## config.mk

```make
export PLATFORM = asap7
export DESIGN_NAME = dmembus_wbc_split_flat
export DESIGN_NICKNAME = d
export VERILOG_FILES = /design/src/rtl/dmembus_pkg.sv /design/src/rtl/wishbone_if.sv /design/src/rtl/dmembus_lane_align.sv /design/src/rtl/dmembus_wbc_split.sv /design/src/flat_wrapper.sv
export SDC_FILE = /design/constraint.sdc
export NUM_CORES = 1
export LEC_CHECK = 0
export ABC_AREA = 1
export CAP_MARGIN = 20
export CORE_ASPECT_RATIO = 1.1
export CORE_MARGIN = 1
export CORE_UTILIZATION = 40
export CORNER = WC
export CTS_CLUSTER_SIZE = 40
export DETAILED_ROUTE_END_ITERATION = 8
export DONT_BUFFER_PORTS = 1
export SLEW_MARGIN = 20
export SYNTH_ARGS = -nofsm -noshare
export SYNTH_HDL_FRONTEND = slang
export SYNTH_HIERARCHICAL = 1
export SYNTH_MINIMUM_KEEP_SIZE = 0
export SYNTH_SLANG_ARGS = --single-unit
```

## constraint.sdc

```tcl
# times in ps, capacitances in fF
create_clock -name i_clk -period 735 [get_ports i_clk]
set_clock_uncertainty 15 [all_clocks]
set_input_delay 147 -clock i_clk [delete_from_list [all_inputs] [get_ports i_clk]]
set_output_delay 147 -clock i_clk [all_outputs]
set_load 1 [all_outputs]
```

## src/rtl/dmembus_pkg.sv

```systemverilog
// rtl/dmembus_pkg.sv - shared types and lane helpers for the data-side bus controller
package dmembus_pkg;

    typedef enum logic [1:0] {
        W_WORD_ALT = 2'b00,
        W_BYTE     = 2'b01,
        W_HALF     = 2'b10,
        W_WORD     = 2'b11
    } width_e;

    typedef enum logic [1:0] {
        S_IDLE  = 2'b00,
        S_BEAT0 = 2'b01,
        S_GAP   = 2'b10,
        S_BEAT1 = 2'b11
    } state_e;

    // Byte enables of an access placed at lane 0; 00 and 11 both mean a full word.
    function automatic logic [3:0] bytemask(input logic [1:0] width);
        case (width)
            W_BYTE:  return 4'b0001;
            W_HALF:  return 4'b0011;
            default: return 4'b1111;
        endcase
    endfunction

    function automatic logic [2:0] nbytes(input logic [1:0] width);
        case (width)
            W_BYTE:  return 3'd1;
            W_HALF:  return 3'd2;
            default: return 3'd4;
        endcase
    endfunction

    // True when the access runs past the end of its 32-bit word.
    function automatic logic crosses(input logic [1:0] off, input logic [1:0] width);
        return ({1'b0, off} + nbytes(width)) > 3'd4;
    endfunction

    // Width code describing how many lanes a beat actually drives.
    function automatic logic [1:0] sel_width(input logic [3:0] sel);
        case ($countones(sel))
            1:       return W_BYTE;
            2:       return W_HALF;
            default: return W_WORD;
        endcase
    endfunction

endpackage

```

## src/rtl/wishbone_if.sv

```systemverilog
// rtl/wishbone_if.sv - 32-bit Wishbone bus bundle with controller and target views
interface Wishbone #(
    parameter int ADDR_W = 32
);
    logic              cyc;
    logic              stb;
    logic [ADDR_W-1:0] addr;
    logic              we;
    logic [3:0]        sel;
    logic [31:0]       data_wr;
    logic [31:0]       data_rd;
    logic              ack;
    logic              err;

    modport Controller (
        output cyc, stb, addr, we, sel, data_wr,
        input  data_rd, ack, err
    );

    modport Target (
        input  cyc, stb, addr, we, sel, data_wr,
        output data_rd, ack, err
    );
endinterface

```

## src/rtl/dmembus_lane_align.sv

```systemverilog
// rtl/dmembus_lane_align.sv - store lane placement and load extraction/extension
module dmembus_lane_align
    import dmembus_pkg::*;
(
    input  logic [1:0]  st_off,
    input  logic [1:0]  st_width,
    input  logic [31:0] st_data,
    output logic [63:0] st_lanes,
    output logic [7:0]  st_sel,
    input  logic [1:0]  ld_off,
    input  logic [1:0]  ld_width,
    input  logic        ld_zext,
    input  logic [63:0] ld_raw,
    output logic [31:0] ld_data
);

    logic [63:0] ld_shifted;
    logic        ld_sign;

    // Spread store bytes across two words and pull load bytes back down to lane 0.
    always_comb begin
        st_lanes   = {32'b0, st_data} << {st_off, 3'b000};
        st_sel     = {4'b0, bytemask(st_width)} << st_off;
        ld_shifted = ld_raw >> {ld_off, 3'b000};
        ld_sign    = 1'b0;
        ld_data    = ld_shifted[31:0];
        case (ld_width)
            W_BYTE: begin
                ld_sign = ~ld_zext & ld_shifted[7];
                ld_data = {{24{ld_sign}}, ld_shifted[7:0]};
            end
            W_HALF: begin
                ld_sign = ~ld_zext & ld_shifted[15];
                ld_data = {{16{ld_sign}}, ld_shifted[15:0]};
            end
            default: ld_data = ld_shifted[31:0];
        endcase
    end

endmodule

```

## src/rtl/dmembus_wbc_split.sv

```systemverilog
// rtl/dmembus_wbc_split.sv - LSU to Wishbone controller with split unaligned accesses
module dmembus_wbc_split
    import dmembus_pkg::*;
#(
    parameter int ADDR_W          = 32,
    parameter int SPLIT_UNALIGNED = 1,
    parameter int TIMEOUT         = 0
) (
    input  logic              i_clk,
    input  logic              i_rst_n,
    Wishbone.Controller       wb,
    input  logic [ADDR_W-1:0] i_addr,
    input  logic [31:0]       i_data,
    input  logic [1:0]        i_width,
    input  logic              i_we,
    input  logic              i_re,
    input  logic              i_zeroextend,
    output logic [31:0]       o_data,
    output logic              o_stall,
    output logic              o_error,
    output logic              o_timeout,
    output logic              o_unaligned,
    output logic [1:0]        o_bus_width_hint
);

    localparam int            TW      = (TIMEOUT > 0) ? $clog2(TIMEOUT + 1) : 1;
    localparam logic [TW-1:0] TO_LAST = TW'((TIMEOUT > 0) ? TIMEOUT - 1 : 0);

    state_e            state;
    logic              req;
    logic              cross_in;
    logic [ADDR_W-1:0] base_addr;
    logic [63:0]       st_lanes;
    logic [7:0]        st_sel;
    logic [63:0]       ld_raw;
    logic [31:0]       ld_data;

    logic              r_stb;
    logic [ADDR_W-1:0] r_addr;
    logic              r_we;
    logic [3:0]        r_sel;
    logic [31:0]       r_data_wr;
    logic [ADDR_W-1:0] r_addr_hi;
    logic [3:0]        r_sel_hi;
    logic [31:0]       r_lanes_hi;
    logic [31:0]       r_rd_lo;
    logic [1:0]        r_off;
    logic [1:0]        r_width;
    logic              r_zext;
    logic              r_cross;
    logic [TW-1:0]     tcnt;

    assign req        = i_we | i_re;
    assign cross_in   = crosses(i_addr[1:0], i_width);
    assign base_addr  = {i_addr[ADDR_W-1:2], 2'b00};
    // Second beat holds the upper word; first beat (or an unsplit access) sits in the low word.
    assign ld_raw     = (state == S_BEAT1) ? {wb.data_rd, r_rd_lo} : {32'b0, wb.data_rd};

    assign wb.cyc     = r_stb;
    assign wb.stb     = r_stb;
    assign wb.addr    = r_addr;
    assign wb.we      = r_we;
    assign wb.sel     = r_sel;
    assign wb.data_wr = r_data_wr;

    dmembus_lane_align u_align (
        .st_off   (i_addr[1:0]),
        .st_width (i_width),
        .st_data  (i_data),
        .st_lanes (st_lanes),
        .st_sel   (st_sel),
        .ld_off   (r_off),
        .ld_width (r_width),
        .ld_zext  (r_zext),
        .ld_raw   (ld_raw),
        .ld_data  (ld_data)
    );

    // Access sequencer: accept, run one or two beats, finish on ack, err or timeout.
    always_ff @(posedge i_clk or negedge i_rst_n) begin
        if (!i_rst_n) begin
            state            <= S_IDLE;
            r_stb            <= 1'b0;
            r_addr           <= '0;
            r_we             <= 1'b0;
            r_sel            <= '0;
            r_data_wr        <= '0;
            r_addr_hi        <= '0;
            r_sel_hi         <= '0;
            r_lanes_hi       <= '0;
            r_rd_lo          <= '0;
            r_off            <= '0;
            r_width          <= '0;
            r_zext           <= 1'b0;
            r_cross          <= 1'b0;
            tcnt             <= '0;
            o_data           <= '0;
            o_stall          <= 1'b0;
            o_error          <= 1'b0;
            o_timeout        <= 1'b0;
            o_unaligned      <= 1'b0;
            o_bus_width_hint <= '0;
        end else begin
            o_unaligned <= 1'b0;
            case (state)
                S_IDLE: begin
                    if (req) begin
                        if (cross_in && SPLIT_UNALIGNED == 0) begin
                            o_unaligned <= 1'b1;
                        end else begin
                            state            <= S_BEAT0;
                            r_stb            <= 1'b1;
                            o_stall          <= 1'b1;
                            o_error          <= 1'b0;
                            o_timeout        <= 1'b0;
                            tcnt             <= '0;
                            r_addr           <= base_addr;
                            r_we             <= i_we;
                            r_sel            <= st_sel[3:0];
                            r_data_wr        <= st_lanes[31:0];
                            o_bus_width_hint <= sel_width(st_sel[3:0]);
                            r_addr_hi        <= base_addr + ADDR_W'(4);
                            r_sel_hi         <= st_sel[7:4];
                            r_lanes_hi       <= st_lanes[63:32];
                            r_off            <= i_addr[1:0];
                            r_width          <= i_width;
                            r_zext           <= i_zeroextend;
                            r_cross          <= cross_in;
                        end
                    end
                end
                S_BEAT0, S_BEAT1: begin
                    if (wb.err) begin
                        state   <= S_IDLE;
                        r_stb   <= 1'b0;
                        o_stall <= 1'b0;
                        o_error <= 1'b1;
                    end else if (wb.ack) begin
                        r_stb <= 1'b0;
                        if (state == S_BEAT0 && r_cross) begin
                            state   <= S_GAP;
                            r_rd_lo <= wb.data_rd;
                        end else begin
                            state   <= S_IDLE;
                            o_stall <= 1'b0;
                            if (!r_we) begin
                                o_data <= ld_data;
                            end
                        end
                    end else if (TIMEOUT > 0 && tcnt == TO_LAST) begin
                        state     <= S_IDLE;
                        r_stb     <= 1'b0;
                        o_stall   <= 1'b0;
                        o_error   <= 1'b1;
                        o_timeout <= 1'b1;
                    end else begin
                        tcnt <= tcnt + TW'(1);
                    end
                end
                S_GAP: begin
                    state            <= S_BEAT1;
                    r_stb            <= 1'b1;
                    tcnt             <= '0;
                    r_addr           <= r_addr_hi;
                    r_sel            <= r_sel_hi;
                    r_data_wr        <= r_lanes_hi;
                    o_bus_width_hint <= sel_width(r_sel_hi);
                end
                default: state <= S_IDLE;
            endcase
        end
    end

`ifdef VERIFICATION
    // The LSU must hold off new requests while an access is in flight.
    always @(posedge i_clk) begin
        if (i_rst_n) begin
            assert (!(req && o_stall));
        end
    end
`endif

endmodule

```

## src/flat_wrapper.sv

```systemverilog
// flat-port wrapper written by rule: the top's interface ports become plain ports
module dmembus_wbc_split_flat import dmembus_pkg::*;
#(
    parameter int ADDR_W          = 32,
    parameter int SPLIT_UNALIGNED = 1,
    parameter int TIMEOUT         = 0
)
  (i_clk, i_rst_n, i_addr, i_data, i_width, i_we, i_re, i_zeroextend, o_data, o_stall, o_error, o_timeout, o_unaligned, o_bus_width_hint, wb_cyc, wb_stb, wb_addr, wb_we, wb_sel, wb_data_wr, wb_data_rd, wb_ack, wb_err);
  Wishbone #(.ADDR_W(ADDR_W)) wb_i ();
  input  logic i_clk;
  input  logic i_rst_n;
  input  logic [ADDR_W-1:0] i_addr;
  input  logic [31:0] i_data;
  input  logic [1:0] i_width;
  input  logic i_we;
  input  logic i_re;
  input  logic i_zeroextend;
  output logic [31:0] o_data;
  output logic o_stall;
  output logic o_error;
  output logic o_timeout;
  output logic o_unaligned;
  output logic [1:0] o_bus_width_hint;
  output wire logic [$bits(wb_i.cyc)-1:0] wb_cyc;
  output wire logic [$bits(wb_i.stb)-1:0] wb_stb;
  output wire logic [$bits(wb_i.addr)-1:0] wb_addr;
  output wire logic [$bits(wb_i.we)-1:0] wb_we;
  output wire logic [$bits(wb_i.sel)-1:0] wb_sel;
  output wire logic [$bits(wb_i.data_wr)-1:0] wb_data_wr;
  input wire logic [$bits(wb_i.data_rd)-1:0] wb_data_rd;
  input wire logic [$bits(wb_i.ack)-1:0] wb_ack;
  input wire logic [$bits(wb_i.err)-1:0] wb_err;
  assign wb_cyc = wb_i.cyc;
  assign wb_stb = wb_i.stb;
  assign wb_addr = wb_i.addr;
  assign wb_we = wb_i.we;
  assign wb_sel = wb_i.sel;
  assign wb_data_wr = wb_i.data_wr;
  assign wb_i.data_rd = wb_data_rd;
  assign wb_i.ack = wb_ack;
  assign wb_i.err = wb_err;
  dmembus_wbc_split #(.ADDR_W(ADDR_W), .SPLIT_UNALIGNED(SPLIT_UNALIGNED), .TIMEOUT(TIMEOUT)) u_core (.i_clk(i_clk), .i_rst_n(i_rst_n), .wb(wb_i), .i_addr(i_addr), .i_data(i_data), .i_width(i_width), .i_we(i_we), .i_re(i_re), .i_zeroextend(i_zeroextend), .o_data(o_data), .o_stall(o_stall), .o_error(o_error), .o_timeout(o_timeout), .o_unaligned(o_unaligned), .o_bus_width_hint(o_bus_width_hint));
endmodule
```

==> metrics.txt, run 1 <==
unrepaired setup endpoints after global routing no; routed wire length per instance 2.44 µm; power spent charging and discharging nets 0.617 mW; first-pass iteration count of the detailed router 4; routed wl M4 533 µm; global route total overflow 0; vias per cell between 6 and 7; filler cell count ~2600; global router's overall resource usage 9.50%; maximum clock rate 1530 MHz; Reg clk slew, reported paths 23 ps; Worst Max-Slew Pin Slew roughly 220 ps; crit path DAT between 700 and 800 ps; clock tree from TritonCTS built; cells after synthesis approximately 1700; Avg Synthesized Cell Area 0.123 µm²; number of pins exceeding their max-slew limit in the final report 0; share of power burned in combinational logic 52.3%; Worst R2R Setup Slack between 80 and 90 ps; leakage power 2060 nW; total setup violations reported at the end of the flow 0; Clock Sink Count about 210; Tmin final 653 ps; Worst EP required 800 ps; proportion of layout cells with a drive suffix above 1 16.0%; clock root buffer BUFx8_ASAP7_75t_R; vias in the first global route 12700; Worst setup EP type flop; post-route fraction of the period consumed by the critical path 88.9%; CTS H-tree depth 1; routed wire length 4930 µm; Internal 0.893 mW; top layer used by detailed routing M6; run status finished clean; clock share of power approximately 15%; total negative setup slack 0 ps; maximum buffer depth of the clock tree 3; pre-CTS setup slack 94.3 ps; effective utilization at floorplan 40.7%; number of buffers inserted by port buffering 0; Total Nets Final 1944; relative area change from synthesis to final layout 7.44%; Max IR drop VDD roughly 3.3 mV; startpoint of the worst register-to-register path u_core/state[1]; Skew-Pair Late Insertion Delay 118 ps; number of cells on the worst reg-to-reg path 10; critical path start-end classification reg -> reg; Relative slew margins 29.9%; count of pins on the block boundary 214; final hold violations 0; row cnt 87; Die Area 611 µm²; total CTS buffers 15; Chip Width 23.7 µm; Post-CTS Setup Bufs 0; number of inserted diodes 0; final worst slack 81.7 ps; number of design-rule violations left by the first detailed-router iteration just under 300; HPWL after DPL roughly 3500 µm; pwr dens 6820 nW/µm²; Min-Delay Path Class in -> async; DRC violations left 0; Yosys warning total 34; Sw Ratio 40.8%; Antenna Violating Nets Remaining 0; global-route wire length before repair 7330 µm; share of total power in sequential cells 33.0%; Chip Height 25.8 µm; maximum number of pins on one net before global-route repair between 60 and 70; Reg-to-Reg End u_core/o_data[18]; via count of the routed design 14100; area inside the core boundary 507 µm²; Max-Cap Viols 0; launch point of the critical path u_core/state[1]; Worst Path Max Fanout 16; Final Wtd Congestion approximately 0.56; hold buffer count at cts 8; M3 Wirelength ~2300 µm; CP Launch Type flop; Mapped Area 206 µm²; DRT M2 WL 1840 µm
flip-flops by register name (all words and copies together) (netlist names), 2 cells and up:
name / count
u_core/r_rd_lo: 32
u_core/wb.data_wr: 32
u_core/r_width: 2
u_core/r_lanes_hi: 32
u_core/r_off: 2
u_core/r_sel_hi: 4
u_core/o_data: 32
u_core/wb.addr: 30
u_core/r_addr_hi: 30
u_core/wb.sel: 4
u_core/o_bus_width_hint: 2
per-layer routing:
layer,up-vias,track usage (%)
M1,5364,-
M2,7797,21.6
M3,731,19.1
M4,162,3.37
M5,2,2.42
M6,0,0
M7,-,0
power groups by stage:
stage | Combinational (mW) | Clock [mW] | Sequential, mW
2_1_floorplan | 0.706 | 0 | 0.497
3_3_place_gp | 0.770 | 0 | 0.503
3_5_place_dp | 0.780 | 0 | 0.505
4_1_cts | 0.790 | 0.226 | 0.500
5_1_grt | 0.836 | 0.234 | 0.506
6_report | 0.791 | 0.222 | 0.499
final cells by class:
type	count	area [µm²]	share of cell area (%)
flip-flops and latches	209	79.2	35.7
inverters	211	9.42	4.25
multi-input cells	1135	107	48.4
clock buffers	20	5.31	2.39
tie cells	222	9.71	4.38
well taps	174	5.07	2.29
clock inverters	4	0.685	0.309
repair buffers	43	4.90	2.21
how the worst max path moves through the flow:
| stage | to | slack, ps | cells past startpoint |
|---|---|---|---|
| final | u_core/o_data[18] | 82 | 10 |
| after global routing | u_core/o_data[14] | 57 | 11 |
| after global placement | u_core/o_data[15] | 103 | 11 |
| after detailed placement | u_core/o_data[16] | 94 | 10 |
| after floorplan | u_core/o_data[16] | 113 | 11 |
| after CTS | u_core/o_data[15] | 85 | 11 |
through the flow:
step	instances	area (µm²)	hold slack, ps	utilization, %	total power, mW
after floorplan	1897	216	64.6	-	1.20
after global placement	1980	213	68.4	42.0	1.27
after detailed placement	1982	214	68.3	42.1	1.28
after CTS	2014	221	7.31	43.5	1.52
after global routing	2018	222	0.569	43.7	1.58
final	2018	222	8.03	43.7	1.51
critical path, stage by stage, from the launching register on:
cell and delay [ps]:
DFFASRHQNx1_ASAP7_75t_R 133, NOR2x1_ASAP7_75t_R 92, BUFx3_ASAP7_75t_R 60, AND2x2_ASAP7_75t_R 37, NAND2x1_ASAP7_75t_R 22, AOI21x1_ASAP7_75t_R 30
OAI21x1_ASAP7_75t_R 20, BUFx2_ASAP7_75t_R 79, NAND3x1_ASAP7_75t_R 49, AND3x1_ASAP7_75t_R 43, AO21x1_ASAP7_75t_R 25
placed cells by master, fill, tap and decap left out, types with 4 or more instances in the layout:
master	n
NAND3x1_ASAP7_75t_R	16
BUFx8_ASAP7_75t_R	7
AND3x1_ASAP7_75t_R	61
TIEHIx1_ASAP7_75t_R	209
OR2x2_ASAP7_75t_R	13
BUFx3_ASAP7_75t_R	10
NAND2x1_ASAP7_75t_R	123
BUFx2_ASAP7_75t_R	18
NOR2x1_ASAP7_75t_R	275
OAI21x1_ASAP7_75t_R	58
OR3x1_ASAP7_75t_R	9
INVx3_ASAP7_75t_R	5
AOI21x1_ASAP7_75t_R	47
AO21x2_ASAP7_75t_R	29
INVx1_ASAP7_75t_R	203
AO22x1_ASAP7_75t_R	10
AND2x2_ASAP7_75t_R	142
AO21x1_ASAP7_75t_R	306
BUFx10_ASAP7_75t_R	4
TIELOx1_ASAP7_75t_R	13
BUFx5_ASAP7_75t_R	5
XNOR2x2_ASAP7_75t_R	7
DFFASRHQNx1_ASAP7_75t_R	209
XOR2x2_ASAP7_75t_R	19
BUFx16f_ASAP7_75t_R	13
Note: power is estimated with default switching activity, not from simulation.
==> inputs of run 2 (changes only) <==
--- a/config.mk
+++ b/config.mk
@@ -5,15 +5,15 @@
 export SDC_FILE = /design/constraint.sdc
 export NUM_CORES = 1
 export LEC_CHECK = 0
-export ABC_AREA = 1
 export CAP_MARGIN = 20
 export CORE_ASPECT_RATIO = 1.1
 export CORE_MARGIN = 1
-export CORE_UTILIZATION = 40
+export CORE_UTILIZATION = 64
 export CORNER = WC
 export CTS_CLUSTER_SIZE = 40
 export DETAILED_ROUTE_END_ITERATION = 8
 export DONT_BUFFER_PORTS = 1
+export PLACE_DENSITY = 0.82
 export SLEW_MARGIN = 20
 export SYNTH_ARGS = -nofsm -noshare
 export SYNTH_HDL_FRONTEND = slang
==> metrics.txt, run 2 <==
routed wire length 4660 µm (-5.5%); count of pins on the block boundary 214 (unchanged); clock tree from TritonCTS built; Sw Ratio 38.3% (-2.5 points); hold buffer count at cts 43 (+35); vias per cell 7.88 (+13%); list of cells traversed by the critical path OR2x2 > NOR2x1 > AO21x1 > AND2x2 > AOI21x1 > AOI211x1 > BUFx3 > BUFx3 > OR3x1 > AO21x1; via count of the routed design 15200 (+7.9%); power spent charging and discharging nets 0.565 mW (-8.5%); HPWL after DPL 3230 µm (-8.6%); placed inst area 209 µm² (-2.2%); Max IR drop VDD 2.06 mV (-37%); Chip Height 20.7 µm (-20%); Worst EP required 852 ps (+51 ps); total negative setup slack 0 ps (unchanged); Worst Max-Slew Pin Slew 232 ps (+7.32 ps); CP max stage cell DFFASRHQNx1_ASAP7_75t_R; global route total overflow 0 (unchanged); final hold violations 0 (unchanged); CP Launch Type flop; row cnt 69 (-21%); M3 Wirelength 2340 µm (-0.51%); cells after synthesis 1580 (-5.8%); share of power burned in combinational logic 46.0% (-6.3 points); leading cell types in the layout, fill and taps excluded INVx1_ASAP7_75t_R (219), DFFASRHQNx1_ASAP7_75t_R (209), TIEHIx1_ASAP7_75t_R (209); critical path start-end classification reg -> reg; Design Area, Final 222 µm² (about the same); DRT M2 WL 1450 µm (-21%); clock share of power 15.9% (+1.2 points); number of pins exceeding their max-slew limit in the final report 0 (unchanged); Reg clk slew, reported paths 24 ps (about the same); Relative slew margins 27.6% (-2.3 points); number of inserted diodes 0 (unchanged); Die Area 394 µm² (-35%); pwr dens 6650 nW/µm² (-2.5%); post-route fraction of the period consumed by the critical path 85.4% (-3.4 points); total CTS buffers 26 (+11); number of design-rule violations left by the first detailed-router iteration 576 (+95%); vias in the first global route 13500 (+6.7%); Worst Path Max Fanout 16 (unchanged); maximum buffer depth of the clock tree 3 (unchanged); Crit path buffers/inverters 2 (unchanged); crit path DAT 745 ps (+26 ps); final core utilization 70.2% (+27 points); routed wire length per instance 2.42 µm (-0.98%); share of total power in sequential cells 38.1% (+5.1 points); Antenna Violating Nets Remaining 0 (unchanged); Post-CTS Setup Bufs 0 (unchanged); area inside the core boundary 316 µm² (-38%); CTS H-tree depth 1 (unchanged); biggest cell delay along the critical path 113 ps (-21 ps); first-pass iteration count of the detailed router 4 (unchanged); Internal 0.908 mW (+1.7%); DRC violations left 0 (unchanged); maximum number of pins on one net before global-route repair 210 (+220%); global router's overall resource usage 13.9% (+4.4 points); Total Nets Final 1880 (-3.3%); relative area change from synthesis to final layout 8.73%; Skew-Pair Late Insertion Delay 145 ps (+27 ps); Clock Sink Count 209 (unchanged); Worst setup EP type flop; Yosys warning total 34 (unchanged); Max-Cap Viols 0 (unchanged); Chip Width 19.0 µm (-20%); Min-Delay Path Class in -> async; global-route wire length before repair 7160 µm (-2.4%); effective utilization at floorplan 64.6% (+24 points); leakage power 2020 nW (-1.6%); number of buffers inserted by port buffering 0 (unchanged); Avg Synthesized Cell Area 0.129 µm² (+5.0%); unrepaired setup endpoints after global routing no; Final Wtd Congestion 0.594 (+5.9%); routed wl M4 592 µm (+11%); total setup violations reported at the end of the flow 0 (unchanged); most common cell after layout, fill and taps aside INVx1_ASAP7_75t_R; proportion of layout cells with a drive suffix above 1 26.3% (+10 points); Mapped Area 204 µm² (-1.1%); Tmin final 628 ps (-25.3 ps); clock root buffer BUFx4_ASAP7_75t_R; crit-path leading delay family simple AND/OR/NAND/NOR gates; filler cell count 1719 (-35%); maximum clock rate 1590 MHz (+4.0%); run status finished clean
run 2: path summary, 6_finish.rpt:
path,start,end,slack [ps],cells past startpoint
max in group asynchronous,i_rst_n,u_core/wb.addr[19],438,4
setup reg to reg,u_core/state[1],u_core/o_data[17],107,10
hold / removal,i_rst_n,u_core/wb.data_wr[5],9,2
hold reg to reg,u_core/wb.data_wr[24],u_core/wb.data_wr[24],68,1
min in group i_clk,i_addr[2],u_core/r_addr_hi[3],12,3
setup / recovery,u_core/state[1],u_core/o_data[17],107,10
run 2: routing by layer:
metal / part of all wire, % / vias up / global-route usage, %
M3: 50 / 1302 / 28.9
M7: 0 / - / 0
M4: 13 / 209 / 3.67
M6: 0.021 / 0 / 0
M1: - / 5473 / -
M2: 31 / 8185 / 30.7
M5: 6.0 / 2 / 5.03
run 2: area by class of cell:
cell class	count	area, µm²	share of cell area (%)
Clock buffer	43	7.04	3.17
Inverter	224	9.94	4.48
Tap cell	138	4.02	1.81
Multi-Input combinational cell	1004	104	46.8
Timing Repair Buffer	86	8.00	3.61
Sequential cell	209	79.2	35.7
Tie cell	222	9.71	4.38
run 2: metrics by stage:
step	std cells	setup WS (ps)	total power [mW]	hold slack, ps
2_1_floorplan	1799	103	1.16	64.9
3_3_place_gp	1825	123	1.21	68.0
3_5_place_dp	1825	112	1.22	68.4
4_1_cts	1911	105	1.46	0.599
5_1_grt	1926	83.3	1.53	2.83
6_report	1926	107	1.48	8.93
run 2: power groups by stage:
stage	clock (mW)	combinational (mW)	sequential, mW
6_report	0.235	0.678	0.562
5_1_grt	0.246	0.711	0.569
4_1_cts	0.236	0.663	0.561
3_5_place_dp	0	0.653	0.565
3_3_place_gp	0	0.644	0.563
2_1_floorplan	0	0.609	0.547
